## src/rtl/dot_product_engine_pkg.sv

```systemverilog
// -----------------------------------------------------------------------------
// dot_product_engine_pkg
//   Shared definitions for the dot-product engine:
//   - clog2 helper for address widths
//   - FSM state encoding (IDLE=0, RUN=1, DRAIN=2, OUT=3)
//   - accumulator width formula (product width plus one bit per address bit,
//     enough headroom for DEPTH worst-case products)
// -----------------------------------------------------------------------------
package dot_product_engine_pkg;

   typedef enum logic [1:0] {
      IDLE  = 2'd0,
      RUN   = 2'd1,
      DRAIN = 2'd2,
      OUT   = 2'd3
   } state_e;

   // Ceiling log2; never returns less than 1 so a single-entry memory still
   // gets a usable one-bit address.
   function automatic int clog2(input int value);
      int r;
      r = 0;
      for (int i = 0; i < 31; i++) begin
         if ((32'sd1 <<< i) < value) begin
            r = i + 1;
         end
      end
      if (r < 1) begin
         r = 1;
      end
      return r;
   endfunction

   // Signed product width plus growth for summing 2**addr_width terms.
   function automatic int acc_width(input int data_width, input int addr_width);
      return (32'sd2 * data_width) + addr_width;
   endfunction

endpackage

```

## src/rtl/dot_product_engine_mac.sv

```systemverilog
// -----------------------------------------------------------------------------
// dot_product_engine_mac
//   Two-stage signed multiply-accumulate.
//   Stage M registers a*b when in_valid is set; stage A adds the sign-extended
//   product into the accumulator.
// Ports
//   clk, rst_n  clock, synchronous active-low reset
//   clear       restart: empties the pipeline and zeroes the accumulator
//   in_valid    a/b carry a valid element pair this cycle
//   last        the pair on a/b is the final one of the vector
//   a, b        signed element operands
//   sum         accumulator value including the product now in stage A
//   done        stage A holds the final product; sum is the finished dot product
// -----------------------------------------------------------------------------
module dot_product_engine_mac #(
   parameter int DATA_WIDTH = 8,
   parameter int ACC_WIDTH  = 21
) (
   input  logic                  clk,
   input  logic                  rst_n,
   input  logic                  clear,
   input  logic                  in_valid,
   input  logic                  last,
   input  logic [DATA_WIDTH-1:0] a,
   input  logic [DATA_WIDTH-1:0] b,
   output logic [ACC_WIDTH-1:0]  sum,
   output logic                  done
);

   localparam int PW = 2 * DATA_WIDTH;

   logic [PW-1:0]        prod_s;
   logic [PW-1:0]        prod_r;
   logic                 prod_vld_r;
   logic                 prod_last_r;
   logic [ACC_WIDTH-1:0] acc_r;
   logic [ACC_WIDTH-1:0] prod_ext_s;
   logic [ACC_WIDTH-1:0] sum_s;

   // Operands are sign-extended to the product width first so the multiply is
   // evaluated at full precision.
   assign prod_s = $signed({{DATA_WIDTH{a[DATA_WIDTH-1]}}, a}) *
                   $signed({{DATA_WIDTH{b[DATA_WIDTH-1]}}, b});

   assign prod_ext_s = {{(ACC_WIDTH-PW){prod_r[PW-1]}}, prod_r};
   assign sum_s      = acc_r + prod_ext_s;

   // Multiply stage and accumulate stage.
   always_ff @(posedge clk) begin
      if (!rst_n) begin
         prod_r      <= {PW{1'b0}};
         prod_vld_r  <= 1'b0;
         prod_last_r <= 1'b0;
         acc_r       <= {ACC_WIDTH{1'b0}};
      end else if (clear) begin
         prod_r      <= {PW{1'b0}};
         prod_vld_r  <= 1'b0;
         prod_last_r <= 1'b0;
         acc_r       <= {ACC_WIDTH{1'b0}};
      end else begin
         prod_vld_r  <= in_valid;
         prod_last_r <= in_valid && last;
         if (in_valid) begin
            prod_r <= prod_s;
         end
         if (prod_vld_r) begin
            acc_r <= sum_s;
         end
      end
   end

   assign sum  = sum_s;
   assign done = prod_vld_r && prod_last_r;

endmodule

```

## src/rtl/dot_product_engine.sv

```systemverilog
// -----------------------------------------------------------------------------
// dot_product_engine
//   Streams DEPTH element pairs from two memories (read ports A/B, identical
//   addressing), multiplies each pair and accumulates a signed dot product,
//   then offers it on a valid/ready result interface.
// Ports
//   clk, rst_n            clock, synchronous active-low reset
//   start                 pulse, accepted only in IDLE
//   busy                  high from start accept to result handshake
//   rd_en_a/b, rd_addr_a/b read strobes/addresses (A and B always identical)
//   dout_a/b              memory read data, RD_LATENCY cycles after rd_en
//   result, result_valid  dot product, held until result_ready
//   result_ready          consumer handshake
// -----------------------------------------------------------------------------
module dot_product_engine
   import dot_product_engine_pkg::*;
#(
   parameter int DATA_WIDTH  = 8,
   parameter int VETOR_WIDTH = 4,
   parameter int DEPTH       = VETOR_WIDTH * DATA_WIDTH,
   parameter int ADDR_WIDTH  = clog2(DEPTH),
   parameter int RD_LATENCY  = 1,
   parameter int ACC_WIDTH   = acc_width(DATA_WIDTH, ADDR_WIDTH)
) (
   input  logic                  clk,
   input  logic                  rst_n,
   input  logic                  start,
   output logic                  busy,
   output logic                  rd_en_a,
   output logic [ADDR_WIDTH-1:0] rd_addr_a,
   input  logic [DATA_WIDTH-1:0] dout_a,
   output logic                  rd_en_b,
   output logic [ADDR_WIDTH-1:0] rd_addr_b,
   input  logic [DATA_WIDTH-1:0] dout_b,
   output logic [ACC_WIDTH-1:0]  result,
   output logic                  result_valid,
   input  logic                  result_ready
);

   state_e                state_r;
   state_e                state_nx_s;
   logic [ADDR_WIDTH-1:0] rd_addr_r;
   logic                  rd_en_r;
   logic                  busy_r;
   logic                  result_valid_r;
   logic [ACC_WIDTH-1:0]  result_r;
   logic [RD_LATENCY-1:0] vld_r;
   logic [RD_LATENCY-1:0] last_r;
   logic                  start_acc_s;
   logic                  addr_last_s;
   logic                  mac_done_s;
   logic [ACC_WIDTH-1:0]  mac_sum_s;

   assign addr_last_s = (rd_addr_r == ADDR_WIDTH'(DEPTH - 1));
   assign start_acc_s = (state_r == IDLE) && start;

   // FSM state register.
   always_ff @(posedge clk) begin
      if (!rst_n) begin
         state_r <= IDLE;
      end else begin
         state_r <= state_nx_s;
      end
   end

   // FSM next-state logic; start outside IDLE falls through unseen.
   always_comb begin
      state_nx_s = state_r;
      case (state_r)
         IDLE: begin
            if (start) state_nx_s = RUN;
            else       state_nx_s = IDLE;
         end
         RUN: begin
            if (addr_last_s) state_nx_s = DRAIN;
            else             state_nx_s = RUN;
         end
         DRAIN: begin
            if (mac_done_s) state_nx_s = OUT;
            else            state_nx_s = DRAIN;
         end
         OUT: begin
            if (result_ready) state_nx_s = IDLE;
            else              state_nx_s = OUT;
         end
         default: state_nx_s = IDLE;
      endcase
   end

   // Registered control outputs, address counter and result register.
   // Control flags follow the next state so they change on the same edge as
   // the state itself.
   always_ff @(posedge clk) begin
      if (!rst_n) begin
         rd_en_r        <= 1'b0;
         busy_r         <= 1'b0;
         result_valid_r <= 1'b0;
         rd_addr_r      <= {ADDR_WIDTH{1'b0}};
         result_r       <= {ACC_WIDTH{1'b0}};
      end else begin
         rd_en_r        <= (state_nx_s == RUN);
         busy_r         <= (state_nx_s != IDLE);
         result_valid_r <= (state_nx_s == OUT);
         // Counter saturates on the last address instead of wrapping.
         if (state_r == IDLE) begin
            rd_addr_r <= {ADDR_WIDTH{1'b0}};
         end else if ((state_r == RUN) && !addr_last_s) begin
            rd_addr_r <= rd_addr_r + ADDR_WIDTH'(1);
         end
         // The final product is folded in here, so the result appears on the
         // same edge the accumulator would have absorbed it.
         if ((state_r == DRAIN) && mac_done_s) begin
            result_r <= mac_sum_s;
         end
      end
   end

   // Read-valid delay line: tap RD_LATENCY-1 lines up with memory read data.
   always_ff @(posedge clk) begin
      if (!rst_n) begin
         vld_r  <= {RD_LATENCY{1'b0}};
         last_r <= {RD_LATENCY{1'b0}};
      end else begin
         vld_r[0]  <= rd_en_r;
         last_r[0] <= rd_en_r && addr_last_s;
         for (int i = 1; i < RD_LATENCY; i++) begin
            vld_r[i]  <= vld_r[i-1];
            last_r[i] <= last_r[i-1];
         end
      end
   end

   dot_product_engine_mac #(
      .DATA_WIDTH (DATA_WIDTH),
      .ACC_WIDTH  (ACC_WIDTH)
   ) u_mac (
      .clk      (clk),
      .rst_n    (rst_n),
      .clear    (start_acc_s),
      .in_valid (vld_r[RD_LATENCY-1]),
      .last     (last_r[RD_LATENCY-1]),
      .a        (dout_a),
      .b        (dout_b),
      .sum      (mac_sum_s),
      .done     (mac_done_s)
   );

   assign busy         = busy_r;
   assign rd_en_a      = rd_en_r;
   assign rd_en_b      = rd_en_r;
   assign rd_addr_a    = rd_addr_r;
   assign rd_addr_b    = rd_addr_r;
   assign result       = result_r;
   assign result_valid = result_valid_r;

endmodule

```

## config.mk

```make
export PLATFORM = asap7
export DESIGN_NAME = dot_product_engine
export DESIGN_NICKNAME = d
export VERILOG_FILES = /design/src/rtl/dot_product_engine_pkg.sv /design/src/rtl/dot_product_engine_mac.sv /design/src/rtl/dot_product_engine.sv
export SDC_FILE = /design/constraint.sdc
export NUM_CORES = 1
export LEC_CHECK = 0
export ABC_AREA = 1
export BUFFER_PORTS_ARGS = -buffer_cell BUFx2_ASAP7_75t_R
export CAP_MARGIN = 20
export CORE_AREA = 0.5 0.5 14.9 15.1
export CORNER = BC
export CTS_CLUSTER_DIAMETER = 20
export CTS_CLUSTER_SIZE = 10
export DETAILED_ROUTE_END_ITERATION = 10
export DIE_AREA = 0 0 15.4 15.6
export SYNTH_ARGS = -nofsm -noshare
export SYNTH_HDL_FRONTEND = slang
export SYNTH_SLANG_ARGS = --single-unit
```

## constraint.sdc

```tcl
# times in ps, capacitances in fF
create_clock -name clk -period 590 [get_ports clk]
set_input_delay 59 -clock clk [delete_from_list [all_inputs] [get_ports clk]]
set_output_delay 59 -clock clk [all_outputs]
set_load 1 [all_outputs]
```

## asap7_excerpts/config.mk

```make
# From asap7/config.mk (excerpt)
# The design's config.mk overrides what is set with ?=.
export DONT_USE_CELLS          = *x1p*_ASAP7* *xp*_ASAP7*
export DONT_USE_CELLS          += SDF* ICG*
export IO_PLACER_H             ?= M4
export IO_PLACER_V             ?= M5
export MIN_ROUTING_LAYER       ?= M2
export MIN_CLK_ROUTING_LAYER   ?= M4
export MAX_ROUTING_LAYER       ?= M7
```

## asap7_excerpts/tech.lef

```lef
# From asap7/lef/asap7_tech_1x_201209.lef (excerpt)
LAYER M2
  TYPE ROUTING ;
  DIRECTION HORIZONTAL ;
  WIDTH 0.018 ;
  PITCH 0.045 0.036 ;
END M2
LAYER M3
  TYPE ROUTING ;
  DIRECTION VERTICAL ;
  PITCH 0.036 ;
  WIDTH 0.018 ;
END M3
LAYER M4
  TYPE ROUTING ;
  DIRECTION HORIZONTAL ;
  PITCH 0.048 ;
  WIDTH 0.024 ;
END M4
LAYER M5
  TYPE ROUTING ;
  DIRECTION VERTICAL ;
  PITCH 0.048 ;
  WIDTH 0.024 ;
END M5
LAYER M6
  TYPE ROUTING ;
  DIRECTION HORIZONTAL ;
  PITCH 0.064 ;
  WIDTH 0.032 ;
END M6
LAYER M7
  TYPE ROUTING ;
  DIRECTION VERTICAL ;
  PITCH 0.064 ;
  WIDTH 0.032 ;
  TYPE ROUTING ;
  DIRECTION VERTICAL ;
END M7
# From asap7/lef/asap7sc7p5t_28_R_1x_220121a.lef (excerpt)
SITE asap7sc7p5t
  CLASS CORE ;
  SIZE 0.054 BY 0.270 ;
END asap7sc7p5t
```

## asap7_excerpts/setRC.tcl

```tcl
# From asap7/setRC.tcl (excerpt)
# kohm/um and fF/um, for estimates until the routed wires are extracted.
set_layer_rc -layer M2 -resistance 4.62311E-02 -capacitance 1.84542E-01
set_layer_rc -layer M3 -resistance 3.63251E-02 -capacitance 1.53955E-01
set_layer_rc -layer M4 -resistance 2.03083E-02 -capacitance 1.89434E-01
set_layer_rc -layer M5 -resistance 1.93005E-02 -capacitance 1.71593E-01
set_layer_rc -layer M6 -resistance 1.18619E-02 -capacitance 1.76146E-01
set_layer_rc -layer M7 -resistance 1.25311E-02 -capacitance 1.47030E-01
set_wire_rc -signal -resistance 3.23151E-02 -capacitance 1.73323E-01
set_wire_rc -clock -resistance 5.13971E-02 -capacitance 1.44549E-01
```

## asap7_excerpts/cells.lib

```liberty
/* Excerpt of the cell library that the flow read, with its values unchanged. Cells: for some kinds
   of gate, the type with the most instances after synthesis (run 1). Some cells of the worst setup
   path after layout (run 1) are included. Delay tables are given for some arcs of that path. Of an
   arc's conditions, only those that set its delay on the path are kept. Units and nominal
   conditions, the same in each file, are given once. Everything else is left out. */
/* asap7/lib/NLDM/asap7sc7p5t_AO_RVT_FF_nldm_211120.lib.gz */
library (asap7sc7p5t_AO_RVT_FF_nldm_211120) {
  delay_model : table_lookup;
  capacitive_load_unit (1,ff);
  leakage_power_unit : "1pW";
  time_unit : "1ps";
  voltage_unit : "1V";
  input_threshold_pct_fall : 50;
  input_threshold_pct_rise : 50;
  nom_temperature : 0;
  nom_voltage : 0.77;
  output_threshold_pct_fall : 50;
  output_threshold_pct_rise : 50;
  slew_lower_threshold_pct_fall : 10;
  slew_lower_threshold_pct_rise : 10;
  slew_upper_threshold_pct_fall : 90;
  slew_upper_threshold_pct_rise : 90;
  operating_conditions (PVT_0P77V_0C) {
    process : 1;
    temperature : 0;
    voltage : 0.77;
  }
  cell (AOI21x1_ASAP7_75t_R) {
    area : 0.11664;
    leakage_power () {
      value : 80.7926;
    }
    pin (Y) {
      direction : output;
      function : "(!A1 * !B) + (!A2 * !B)";
    }
    pin (A1) {
      direction : input;
      capacitance : 1.23979;
    }
    pin (A2) {
      direction : input;
      capacitance : 1.08977;
    }
    pin (B) {
      direction : input;
      capacitance : 1.24162;
    }
  }
}
/* asap7/lib/NLDM/asap7sc7p5t_INVBUF_RVT_FF_nldm_220122.lib.gz */
library (asap7sc7p5t_INVBUF_RVT_FF_nldm_211120) {
  lu_table_template (delay_template_7x7_x1) {
    variable_1 : input_net_transition;
    variable_2 : total_output_net_capacitance;
  }
  cell (BUFx2_ASAP7_75t_R) {
    area : 0.0729;
    pin (Y) {
      direction : output;
      function : "A";
      timing () {
        related_pin : "A";
        timing_sense : positive_unate;
        timing_type : combinational;
        cell_fall (delay_template_7x7_x1) {
          index_1 ("5, 10, 20, 40, 80, 160, 320");
          index_2 ("1.44, 2.88, 5.76, 11.52, 23.04, 46.08, 92.16");
          values ( \
            "13.3951, 15.6055, 19.421, 26.363, 39.8217, 66.6058, 120.096", \
            "15.033, 17.2451, 21.0313, 27.9712, 41.4448, 68.2199, 121.71", \
            "18.1586, 20.3794, 24.1683, 31.066, 44.5322, 71.325, 124.821", \
            "22.9131, 25.2633, 29.1814, 36.1697, 49.6531, 76.4239, 129.922", \
            "29.5341, 32.0679, 36.0939, 43.2757, 56.7233, 83.4518, 136.725", \
            "38.7051, 41.5085, 45.8997, 53.2235, 66.7106, 93.3994, 146.873", \
            "51.8613, 55.0698, 59.9474, 67.7138, 81.4166, 108.192, 161.789" \
          );
        }
      }
    }
    pin (A) {
      direction : input;
      capacitance : 0.577042;
    }
  }
  cell (INVx1_ASAP7_75t_R) {
    area : 0.04374;
    leakage_power () {
      value : 32.6162;
    }
    pin (Y) {
      direction : output;
      function : "!A";
    }
    pin (A) {
      direction : input;
      capacitance : 0.683716;
    }
  }
}
/* asap7/lib/NLDM/asap7sc7p5t_SIMPLE_RVT_FF_nldm_211120.lib.gz */
library (asap7sc7p5t_SIMPLE_RVT_FF_nldm_250407) {
  lu_table_template (delay_template_7x7) {
    variable_1 : input_net_transition;
    variable_2 : total_output_net_capacitance;
  }
  cell (FAx1_ASAP7_75t_R) {
    area : 0.20412;
    pin (CON) {
      direction : output;
      function : "(!A * !B) + (!A * !CI) + (!B * !CI)";
      timing () {
        related_pin : "B";
        timing_sense : negative_unate;
        timing_type : combinational;
        when : "(A * !CI)";
        cell_fall (delay_template_7x7) {
          index_1 ("5, 10, 20, 40, 80, 160, 320");
          index_2 ("0.72, 1.44, 2.88, 5.76, 11.52, 23.04, 46.08");
          values ( \
            "12.1861, 15.2073, 21.0889, 32.6636, 55.6638, 101.554, 193.231", \
            "13.5649, 16.6264, 22.5406, 34.1489, 57.1813, 103.072, 194.743", \
            "16.4631, 19.5495, 25.5166, 37.1757, 60.2426, 106.16, 197.9", \
            "20.6092, 24.6017, 31.4497, 43.2832, 66.3856, 112.353, 204.113", \
            "25.8589, 31.0732, 40.0173, 54.7213, 78.7286, 124.796, 216.546", \
            "32.4544, 39.1303, 50.9079, 70.1177, 100.903, 149.663, 241.499", \
            "40.5591, 49.2932, 64.423, 89.4642, 129.897, 192.978, 291.575" \
          );
        }
      }
    }
    pin (SN) {
      direction : output;
      function : "(A * B * !CI) + (A * !B * CI) + (!A * B * CI) + (!A * !B * !CI)";
    }
    pin (A) {
      direction : input;
      capacitance : 2.04328;
    }
    pin (B) {
      direction : input;
      capacitance : 2.24198;
    }
    pin (CI) {
      direction : input;
      capacitance : 1.65129;
    }
  }
  cell (NOR2x1_ASAP7_75t_R) {
    area : 0.08748;
    cell_leakage_power : 45.8729;
    leakage_power () {
      value : 45.8729;
    }
    pin (Y) {
      direction : output;
      function : "(!A * !B)";
      timing () {
        related_pin : "B";
        timing_sense : negative_unate;
        timing_type : combinational;
        cell_fall (delay_template_7x7) {
          index_1 ("5, 10, 20, 40, 80, 160, 320");
          index_2 ("0.72, 1.44, 2.88, 5.76, 11.52, 23.04, 46.08");
          values ( \
            "5.76459, 7.58798, 11.061, 17.8188, 31.1867, 57.8425, 111.108", \
            "7.09374, 9.07232, 12.5792, 19.3799, 32.7821, 59.4597, 112.744", \
            "8.81029, 11.4265, 15.6103, 22.5113, 35.9617, 62.696, 115.993", \
            "11.1162, 14.5169, 20.0074, 28.5541, 42.3803, 69.1332, 122.453", \
            "14.1667, 18.6409, 25.8586, 37.1815, 54.4579, 82.1005, 135.469", \
            "18.2503, 24.149, 33.5791, 48.4299, 71.3225, 106.142, 161.47", \
            "23.5388, 31.4111, 43.8414, 63.4648, 93.5587, 139.744, 209.659" \
          );
        }
      }
    }
    pin (A) {
      direction : input;
      capacitance : 1.08944;
    }
    pin (B) {
      direction : input;
      capacitance : 1.10419;
    }
  }
}
/* asap7/lib/NLDM/asap7sc7p5t_SEQ_RVT_FF_nldm_220123.lib */
library (asap7sc7p5t_SEQ_RVT_FF_nldm_220123) {
  cell (DFFHQNx1_ASAP7_75t_R) {
    area : 0.2916;
    leakage_power () {
      value : 150.698;
    }
    pin (QN) {
      direction : output;
      function : "IQN";
    }
    pin (CLK) {
      direction : input;
      capacitance : 0.52201;
    }
    pin (D) {
      direction : input;
      capacitance : 0.62135;
    }
    ff (IQN,IQNN) {
      clocked_on : "CLK";
      next_state : "!D";
    }
  }
}
```

## The excerpt's cells in the synthesized netlist (run 1)

Instances and area:

| library cell | number | area of all instances (µm²) |
|---|---|---|
| INVx1 | 149 | 6.517 |
| DFFHQNx1 | 72 | 20.995 |
| AOI21x1 | 70 | 8.165 |
| NOR2x1 | 59 | 5.161 |
| FAx1 | 50 | 10.206 |
| BUFx2 | 31 | 2.260 |
| other types (28) | 344 | 38.083 |
| all cells | 775 | 91.387 |

## Slew, load and delay along the final worst setup path (run 1)

Extracted parasitics: loads include the wires, and delays are computed at the effective capacitance, not at the whole load.

- Path type: input-to-reg
- Arrival at the input port: 59.0 ps

Arc by arc:

| library cell | pins | edge in and out | input wire delay (ps) | slew at the input (ps) | fanout | output load (fF) | cell delay (ps) | arrival at the output (ps) |
|---|---|---|---|---|---|---|---|---|
| BUFx2 | A->Y | fall->fall | 0.0 | 0.1 | 11 | 10.12 | 22.1 | 81.1 |
| AND2x2 | A->Y | fall->fall | 2.3 | 31.1 | 1 | 1.10 | 22.2 | 105.6 |
| XOR2x2 | A->Y | fall->rise | 0.1 | 7.0 | 2 | 1.63 | 24.4 | 130.0 |
| AO32x1 | B2->Y | rise->rise | 0.1 | 9.5 | 1 | 2.37 | 23.2 | 153.4 |
| FAx1 | B->SN | rise->fall | 0.2 | 19.6 | 1 | 0.75 | 30.5 | 184.0 |
| INVx1 | A->Y | fall->rise | 0.0 | 20.8 | 1 | 1.80 | 12.8 | 196.8 |
| FAx1 | CI->SN | rise->fall | 0.2 | 16.2 | 1 | 0.74 | 29.7 | 226.7 |
| INVx1 | A->Y | fall->rise | 0.1 | 19.8 | 1 | 2.32 | 14.2 | 240.9 |
| FAx1 | B->CON | rise->fall | 0.2 | 18.7 | 3 | 3.42 | 27.2 | 268.3 |
| FAx1 | CON->SN | fall->rise | 0.0 | 41.3 | 1 | 0.80 | 17.3 | 285.6 |
| INVx1 | A->Y | rise->fall | 0.1 | 26.2 | 3 | 3.74 | 17.7 | 303.4 |
| FAx1 | B->CON | fall->rise | 0.4 | 24.6 | 2 | 1.88 | 26.8 | 330.6 |
| INVx1 | A->Y | rise->fall | 0.1 | 37.5 | 1 | 0.73 | 9.2 | 339.8 |
| AO21x1 | A2->Y | fall->fall | 0.1 | 11.4 | 1 | 0.66 | 15.1 | 355.0 |
| AO21x1 | A1->Y | fall->fall | 0.0 | 7.1 | 2 | 2.31 | 19.3 | 374.3 |
| NAND2x1 | B->Y | fall->rise | 0.2 | 15.3 | 1 | 0.52 | 8.3 | 382.8 |
| AO22x1 | B1->Y | rise->rise | 0.0 | 8.9 | 2 | 2.21 | 20.5 | 403.3 |
| NOR2x1 | B->Y | rise->fall | 0.2 | 18.4 | 1 | 1.14 | 10.0 | 413.4 |
| OAI21x1 | A2->Y | fall->rise | 0.1 | 10.8 | 2 | 2.27 | 13.0 | 426.5 |
| XNOR2x2 | B->Y | rise->fall | 0.1 | 22.4 | 1 | 1.17 | 27.5 | 454.1 |
| AOI21x1 | A2->Y | fall->rise | 0.1 | 7.8 | 1 | 0.67 | 8.1 | 462.3 |

- Arrival: 462.3 ps
- Data required time: 622.8 ps
- Slack: 160.4 ps

==> flow_metrics.env, run 1 <==
export IMPL_syn_num_nets=845
export IMPL_async_flop_share_pct=0
export IMPL_drc=0
export IMPL_num_vias=5649
export IMPL_synth_seq_cells=72
export IMPL_ant_nets=0
export IMPL_regToRegSetupSlack_ps=212
export IMPL_dieArea_um2=240
export IMPL_clock_sinks=72
export IMPL_cts_tree="done"
export IMPL_stdcell_count=911
export IMPL_hold_path_depth=2
export IMPL_final_area_um2=97.0
export IMPL_pre_cts_slack_ps=109
export IMPL_worstHoldPathType="in -> reg"
export IMPL_diodes=0
export IMPL_path_clk_slew_ps=18
export IMPL_drv_slew=0
export IMPL_crit_buf_inv=5
export IMPL_vdd_drop_max_uv=2220
export IMPL_critPathKind="in -> reg"
export IMPL_ys_seq_area_share_pct=23.0
export IMPL_start_kind="primary input"
export IMPL_drive_above_1_share_pct=30.1
export IMPL_initial_utilization_pct=44.6
export IMPL_post_cts_resized=0
export IMPL_post_cts_setup_buffer_count=0
export IMPL_h_tree_depth=3
export IMPL_synth_cells=775
export IMPL_fin_crit_sh_pct=72.8
export IMPL_grt_pass1_vias=5435
export IMPL_rsz0062_at_grt="false"
export IMPL_critPathCapture="u_mac.prod_r[13]"
export IMPL_crit_path_start="dout_b[4]"
export IMPL_track_usage_pct=7.34
export IMPL_ff2ff_path_depth=21
export IMPL_finalSetupViolations=0
export IMPL_portBuffers=54
export IMPL_via_per_inst=6.20
export IMPL_synth_area_leader_cell="DFFHQNx1"
export IMPL_wirelength_mm=1.37
export IMPL_die_y_um=15.6
export IMPL_yosysMostFrequentCell="INVx1"
export IMPL_whs_ps=28.4
export IMPL_crit_family="adder cells"
export IMPL_globalplace_congestion=0.550
export IMPL_cap_viol_max_count=0
export IMPL_worst_path_stages=20
export IMPL_worst_slew_pin_slew_ps=171
export IMPL_arrival_ps=462
export IMPL_synth_cell_types=34
export IMPL_synth_top_area_share_pct=23.0
export IMPL_power_leakage_nw=65.0
export IMPL_powerDensity_nw_per_um2=7920
export IMPL_max_freq_ghz=2.33
export IMPL_first_pass_iters=4
export IMPL_die_x_um=15.4
export IMPL_critPathSlowestCell="FAx1"
export IMPL_cpPeakStageDelay_ps=45
export IMPL_r2r_end="u_mac.acc_r[20]"
export IMPL_avgSynthCellArea_um2=0.118
export IMPL_final_hold_violation_count=0
export IMPL_r2r_start="u_mac.prod_r[0]"
export IMPL_routedWlPerCell_um=1.51
export IMPL_cts_buffer_depth=2
export IMPL_io_pins=55
export IMPL_final_util_pct=47.4
export IMPL_cp_cell_sequence="BUFx2 > AND2x2 > XOR2x2 > AO32x1 > FAx1 > INVx1 > FAx1 > INVx1 > FAx1 > INVx1 > FAx1 > INVx1 > AO21x1 > AO21x1 > NAND2x1 > AO22x1 > NOR2x1 > OAI21x1 > XNOR2x2 > AOI21x1"
export IMPL_row_count=53
export IMPL_setup_tns_final_ps=0
export IMPL_synth_warnings=1
export IMPL_skew_ps=3.63
export IMPL_ys_top_cells_by_area="DFFHQNx1, FAx1, AOI21x1"
export IMPL_cts_made_buffers=9
export IMPL_power_uw=768
export IMPL_place_hpwl_mm=1.15
export IMPL_grt_overflow=0
export IMPL_synth_top_cells_by_count="INVx1, DFFHQNx1, AOI21x1, AO21x1, NOR2x1"
export IMPL_nets=871
export IMPL_worst_slack_ps=160
export IMPL_worstSkewPairLatency_ps=47
export IMPL_run_status="finished clean"
export IMPL_critPathRequiredTime_ps=623
export IMPL_place_area_um2=95.3
export IMPL_synth_main_ff_cell="DFFHQNx1"
export IMPL_cts_hold_buf=0
export IMPL_fin_crit_ps=430
export IMPL_drt_iter0_markers=74
export IMPL_syn_area_um2=91.4
export IMPL_path_max_fanout=11
export IMPL_placed_cells=896
export IMPL_coreArea_um2=205
export IMPL_synthToLayoutAreaGrowth_pct=6.14
export IMPL_slew_limit_headroom_pct=46.5
export IMPL_cts_root_buf="BUFx4"
export IMPL_grt_max_degree=29
export IMPL_endpoint_kind="register"
export IMPL_grt_pass1_wl_mm=2.44
## state kept, by name, indices dropped and copies added (netlist names)
| name | cells |
|---|---|
| result | 21 |
| last_r | 1 |
| u_mac.prod_r | 16 |
| rd_en_a | 1 |
| u_mac.acc_r | 21 |
| busy | 1 |
| result_valid | 1 |
| u_mac.prod_last_r | 1 |
| state_r | 2 |
| vld_r | 1 |
| u_mac.prod_vld_r | 1 |
| rd_addr_a | 5 |
## worst min path at each step
stage | start | to | slack [ps]
floorplan | result[3] | result[3] | 35
global placement | result[7] | result[7] | 36
detailed placement | result[7] | result[7] | 36
CTS | rst_n | u_mac.prod_vld_r | 28
global route | rst_n | u_mac.prod_vld_r | 27
finish | rst_n | u_mac.prod_vld_r | 28
## placed cells by master (no fill, tap or decap), drive strengths merged
cell	instances
BUF	65
NOR2	60
AO22	2
OAI21	21
MAJ	7
NAND2	49
AO21	66
FA	50
OAI22	1
OR4	2
AO32	1
XOR2	51
AOI22	1
OA211	6
XNOR2	19
AND2	56
DFFHQN	72
AND3	9
OA21	22
INV	156
NAND3	7
AOI211	2
AOI21	70
NOR3	2
OR2	8
## cells by family (layout without fill, tap and decap cells)
| logic type | count (synthesis) | after routing | synth area share (%) |
|---|---|---|---|
| and+or+nand+nor | 193 | 193 | 19.5 |
| AOI/OAI and AO/OA | 192 | 192 | 22.3 |
| buffers and inverters | 191 | 221 | 10.8 |
| DFF | 72 | 72 | 23.0 |
| xor gates and xnor gates | 70 | 70 | 12.3 |
| adders and majority gates | 57 | 57 | 12.2 |
## routing by layer
layer	GRT usage, %	routed length [um]	vias to the layer above
M6	0	0	0
M3	14.2	674	157
M1	-	-	2320
M5	1.74	27	0
M2	18.5	619	3138
M7	0	0	-
M4	1.31	54	34
## layout make-up
| type | count | area, um^2 |
|---|---|---|
| Fill cell | 1093 | 108 |
| Clock inverter | 4 | 0.321 |
| Inverter | 152 | 6.69 |
| Multi-Input combinational cell | 512 | 60.5 |
| Timing Repair Buffer | 54 | 3.94 |
| Sequential cell | 72 | 21.0 |
| Tap cell | 106 | 3.09 |
| Clock buffer | 11 | 1.43 |
## power by group
part / total (mW) / internal (mW) / switching, mW
combinational: 0.440 / 0.209 / 0.231
sequential: 0.196 / 0.190 / 0.00610
clock: 0.133 / 0.0650 / 0.0677
total: 0.768 / 0.464 / 0.305
No activity file was read; power rests on OpenSTA's default activity.
==> run 2, diff against run 1 <==
==> constraint.sdc (replaced) <==
# times in ps, capacitances in fF
create_clock -name clk -period 420 [get_ports clk]
set_input_delay 42 -clock clk [delete_from_list [all_inputs] [get_ports clk]]
set_output_delay 42 -clock clk [all_outputs]
set_load 1 [all_outputs]
==> run 2 against run 1 <==
Effect of this change: core utilization grew 2.9 points; via count increased by 3.2%; total power up 50%; sequential share of layout area shrank 1.2 points; setup slack got worse by 140 ps; sequential power increased by 40%; final cell count increased by 7.1%.
==> flow_metrics.env, run 2 (synthesis results as in run 1) <==
export IMPL_die_y_um=15.6
export IMPL_pre_cts_slack_ps=-26.5
export IMPL_coreArea_um2=205
export IMPL_layout_common_cells="INVx1, DFFHQNx1, AOI21x1"
export IMPL_drt_iter0_markers=127
export IMPL_nFillCells=1123
export IMPL_cpPeakStageDelay_ps=42
export IMPL_grt_pass1_wl_mm=2.50
export IMPL_regToRegSetupSlack_ps=42
export IMPL_drv_slew=0
export IMPL_cts_buffer_depth=2
export IMPL_grt_pass1_vias=5761
export IMPL_r2r_start="u_mac.prod_r[0]"
export IMPL_arrival_ps=431
export IMPL_multiInputGateArea_um2=60.7
export IMPL_critPathSlowestCell="FAx1"
export IMPL_whs_ps=10.6
export IMPL_place_hpwl_mm=1.20
export IMPL_cts_made_buffers=9
export IMPL_hold_path_endpoint="u_mac.prod_vld_r"
export IMPL_wirelength_mm=1.38
export IMPL_dieArea_um2=240
export IMPL_track_usage_pct=7.51
export IMPL_drive_above_1_share_pct=35.4
export IMPL_hold_path_depth=2
export IMPL_final_hold_violation_count=0
export IMPL_endpoint_kind="register"
export IMPL_final_util_pct=50.3
export IMPL_crit_family="adder cells"
export IMPL_fin_crit_ps=398
export IMPL_vdd_drop_max_uv=3260
export IMPL_cap_viol_max_count=0
export IMPL_cts_tree="done"
export IMPL_slew_limit_headroom_pct=53.8
export IMPL_worst_slew_pin_slew_ps=148
export IMPL_crit_buf_inv=5
export IMPL_worst_slack_ps=21.7
export IMPL_rsz0062_at_grt="false"
export IMPL_post_cts_resized=0
export IMPL_post_cts_setup_buffer_count=0
export IMPL_powerDensity_nw_per_um2=11200
export IMPL_r2r_end="u_mac.acc_r[20]"
export IMPL_grt_max_degree=28
export IMPL_ant_nets=0
export IMPL_num_vias=5832
export IMPL_routedWlPerCell_um=1.41
export IMPL_stdcell_count=976
export IMPL_drc=0
export IMPL_via_per_inst=5.98
export IMPL_path_clk_slew_ps=19
export IMPL_cp_cell_sequence="BUFx2 > AND2x4 > XOR2x2 > AO32x1 > FAx1 > INVx1 > FAx1 > INVx1 > FAx1 > INVx1 > FAx1 > INVx1 > AO21x1 > AO21x1 > NAND2x1 > AO22x2 > NOR2x1 > OAI21x1 > XNOR2x2 > AOI21x1"
export IMPL_portBuffers=54
export IMPL_placed_cells=961
export IMPL_hold_start="rst_n"
export IMPL_synthToLayoutAreaGrowth_pct=12.6
export IMPL_run_status="finished clean"
export IMPL_power_mw=1.16
export IMPL_power_leakage_nw=70.4
export IMPL_first_pass_iters=2
export IMPL_cts_hold_buf=0
export IMPL_fin_crit_sh_pct=94.8
export IMPL_die_x_um=15.4
export IMPL_cts_root_buf="BUFx4"
export IMPL_seq_area_um2=21.0
export IMPL_clock_sinks=72
export IMPL_start_kind="primary input"
export IMPL_initial_utilization_pct=44.6
export IMPL_finalSetupViolations=0
export IMPL_nets=936
export IMPL_grt_overflow=0
export IMPL_h_tree_depth=3
export IMPL_max_freq_ghz=2.51
export IMPL_io_pins=55
export IMPL_critPathRequiredTime_ps=453
export IMPL_globalplace_congestion=0.558
export IMPL_worstHoldPathType="in -> reg"
export IMPL_diodes=0
export IMPL_path_max_fanout=3
export IMPL_worstSkewPairLatency_ps=47
export IMPL_critPathKind="in -> reg"
export IMPL_ff2ff_path_depth=21
export IMPL_skew_ps=3.54
export IMPL_row_count=53
export IMPL_layout_commonest_cell="INVx1"
-- run 2: routing by layer --
metal	up-vias	global-route usage, %	wire length (um)
M7	-	0	0
M6	0	0	0
M5	0	1.74	24
M4	25	1.26	63
M3	188	15.4	702
M2	3167	18.0	589
M1	2452	-	-
-- run 2: layout make-up --
| cell class | count | share of cell area, % |
|---|---|---|
| sequential | 72 | 20.4 |
| multi-input combinational | 512 | 58.9 |
| tap | 106 | 3.00 |
| timing repair buffer | 119 | 9.63 |
| inverter | 152 | 6.50 |
| clock inverter | 4 | 0.340 |
| clock buffer | 11 | 1.19 |
-- run 2: per-stage QoR --
stage,instance area (um^2),TNS [ps]
3_3_place_gp,101,-82.4
2_1_floorplan,92.1,-7.03
4_1_cts,103,0
6_report,103,0
5_1_grt,103,0
3_5_place_dp,101,-110
-- run 2: how the worst max path moves through the flow --
stage / from / to / slack, ps / cells past startpoint
final: dout_a[1] / u_mac.prod_r[13] / 22 / 20
after global routing: dout_b[4] / u_mac.prod_r[13] / 8 / 19
after CTS: dout_b[4] / u_mac.prod_r[13] / 24 / 19
after detailed placement: dout_b[4] / u_mac.prod_r[15] / -26 / 21
after global placement: dout_b[4] / u_mac.prod_r[15] / -21 / 21
after floorplan: dout_b[3] / u_mac.prod_r[13] / -4 / 20
-- run 2: worst register-to-register path, stage delays in order (launching register included) --
cell and delay [ps]:
DFFHQNx1 48, NOR2x1 16, FAx1 18, INVx1 12, FAx1 17, INVx1 17, OA21x2 21, INVx1 7
AOI21x1 10, AOI21x1 14, INVx1 11, FAx1 22, INVx1 12, NAND2x1 13, AOI22x1 12, AO21x1 23
NAND2x1 10, AOI21x1 12, AO21x1 21, AO21x1 17, XOR2x2 22, AOI21x1 9
-- run 2: power breakdown --
| part | internal, mW | switching, mW | leakage [nW] |
|---|---|---|---|
| logic | 0.368 | 0.341 | 57.3 |
| registers | 0.267 | 0.00758 | 11.8 |
| clock network | 0.0765 | 0.0959 | 1.22 |
==> run 3, diff against run 2 <==
--- a/config.mk
+++ b/config.mk
@@ -14,6 +14,7 @@
 export CTS_CLUSTER_SIZE = 10
 export DETAILED_ROUTE_END_ITERATION = 10
 export DIE_AREA = 0 0 15.4 15.6
+export PLACE_DENSITY_LB_ADDON = 0.1
 export SYNTH_ARGS = -nofsm -noshare
 export SYNTH_HDL_FRONTEND = slang
 export SYNTH_SLANG_ARGS = --single-unit
==> run 3 against run 2 <==
Effect of this change: die area stayed put; first-iteration DRC count is 24% higher; critical path depth is 1 lower; hold slack better by 0.20 ps; combinational power is 0.6% higher; sequential share of layout area is 0.13 points lower; final area is 0.64% higher; total power is 6.4% higher; register-to-register slack worse by 3 ps; global-route usage is 0.065 points higher; flip-flop and latch count stayed put; routed wire length is 1.4% higher.
==> flow_metrics.env, run 3 (synthesis results as in run 1) <==
export IMPL_run_status="finished clean"
export IMPL_max_freq_ghz=2.55
export IMPL_initial_utilization_pct=44.6
export IMPL_worstSkewPairLatency_ps=48
export IMPL_nets=933
export IMPL_cts_tree="done"
export IMPL_layout_common_cells="INVx1, DFFHQNx1, AOI21x1"
export IMPL_path_clk_slew_ps=19
export IMPL_crit_buf_inv=5
export IMPL_regToRegSetupSlack_ps=39
export IMPL_num_vias=5866
export IMPL_skew_ps=4.11
export IMPL_die_x_um=15.4
export IMPL_routedWlPerCell_um=1.44
export IMPL_grt_pass1_wl_mm=2.50
export IMPL_powerDensity_nw_per_um2=11900
export IMPL_coreArea_um2=205
export IMPL_place_area_um2=101
export IMPL_dieArea_um2=240
export IMPL_row_count=53
export IMPL_cts_buffer_depth=2
export IMPL_vdd_drop_max_uv=3270
export IMPL_diodes=0
export IMPL_die_y_um=15.6
export IMPL_rsz0062_at_grt="false"
export IMPL_cpPeakStageDelay_ps=47
export IMPL_endpoint_kind="register"
export IMPL_post_cts_setup_buffer_count=0
export IMPL_fin_crit_ps=393
export IMPL_final_area_um2=104
export IMPL_cp_cell_sequence="BUFx2 > BUFx6f > NAND2x1 > FAx1 > XOR2x2 > FAx1 > INVx1 > FAx1 > INVx1 > FAx1 > INVx1 > AO21x1 > AO21x1 > NAND2x1 > AO22x2 > NOR2x1 > OAI21x1 > XNOR2x2 > AOI21x1"
export IMPL_cap_viol_max_count=0
export IMPL_nFillCells=1134
export IMPL_drive_above_1_share_pct=35.3
export IMPL_hold_path_depth=2
export IMPL_io_pins=55
export IMPL_critPathSlowestCell="FAx1"
export IMPL_power_leakage_nw=71.0
export IMPL_grt_overflow=0
export IMPL_track_usage_pct=7.57
export IMPL_place_hpwl_mm=1.20
export IMPL_ant_nets=0
export IMPL_cts_root_buf="BUFx4"
export IMPL_pre_cts_slack_ps=-22.2
export IMPL_post_cts_resized=0
export IMPL_cp_common_cell="FAx1"
export IMPL_critPathKind="in -> reg"
export IMPL_drv_slew=0
export IMPL_layout_commonest_cell="INVx1"
export IMPL_clock_sinks=72
export IMPL_final_util_pct=50.6
export IMPL_first_pass_iters=3
export IMPL_start_kind="primary input"
export IMPL_cts_hold_buf=0
export IMPL_crit_family="adder cells"
export IMPL_fin_crit_sh_pct=93.5
export IMPL_grt_pass1_vias=5838
export IMPL_final_hold_violation_count=0
export IMPL_drc=0
export IMPL_critPathRequiredTime_ps=453
export IMPL_globalplace_congestion=0.551
export IMPL_grt_max_degree=28
export IMPL_worstHoldPathType="in -> reg"
export IMPL_synthToLayoutAreaGrowth_pct=13.4
export IMPL_finalSetupViolations=0
export IMPL_portBuffers=54
export IMPL_drt_iter0_markers=158
export IMPL_worst_slack_ps=27.4
export IMPL_worst_slew_pin_slew_ps=149
export IMPL_ff2ff_path_depth=21
export IMPL_arrival_ps=426
export IMPL_worst_path_stages=19
export IMPL_via_per_inst=6.02
export IMPL_path_max_fanout=8
export IMPL_cts_made_buffers=9
export IMPL_slew_limit_headroom_pct=53.5
export IMPL_wirelength_mm=1.40
export IMPL_h_tree_depth=3
run 3: cell count changes in the layout (fill, tap and decap cells not counted):
| cell | delta |
|---|---|
| BUFx6f | +1 |
| BUFx4f | +1 |
| BUFx2 | -1 |
| INVx3 | -1 |
| INVx5 | -1 |
| BUFx24 | +2 |
| INVx6 | +1 |
| BUFx3 | -4 |
run 3: cell type report:
class / instances / area, um^2 / share of cell area (%)
Tap cell: 106 / 3.09 / 2.98
Sequential cell: 72 / 21.0 / 20.3
Multi-Input combinational cell: 512 / 60.7 / 58.6
Timing Repair Buffer: 116 / 9.71 / 9.37
Clock inverter: 3 / 0.292 / 0.281
Inverter: 152 / 6.69 / 6.46
Clock buffer: 13 / 2.14 / 2.07
run 3: metrics by stage:
step	instances	hold WS (ps)	power, mW	setup TNS (ps)
detailed placement	958	36.3	1.00	-86.0
CTS	974	9.46	1.24	0
floorplan	775	35.1	0.877	-7.03
finish	974	10.8	1.23	0
global route	974	8.70	1.28	0
global placement	958	35.9	0.999	-62.6
run 3: routing by layer:
metal	track usage [%]	routed length (um)	up-vias
M1	-	-	2446
M2	18.1	600	3224
M3	15.5	708	159
M4	1.29	63	33
M5	1.93	27	2
M6	0	0	2
M7	0	0	-
run 3: final timing paths:
check                       start          endpoint
hold / removal              rst_n  u_mac.prod_vld_r
setup / recovery        dout_a[2]  u_mac.prod_r[13]
hold reg to reg         result[3]         result[3]
setup reg to reg  u_mac.prod_r[0]   u_mac.acc_r[18]
run 3: report_power, final:
group          switching [mW]  internal, mW
registers             0.00757         0.266
clock network           0.101         0.141
logic                   0.342         0.372
total                   0.450         0.779
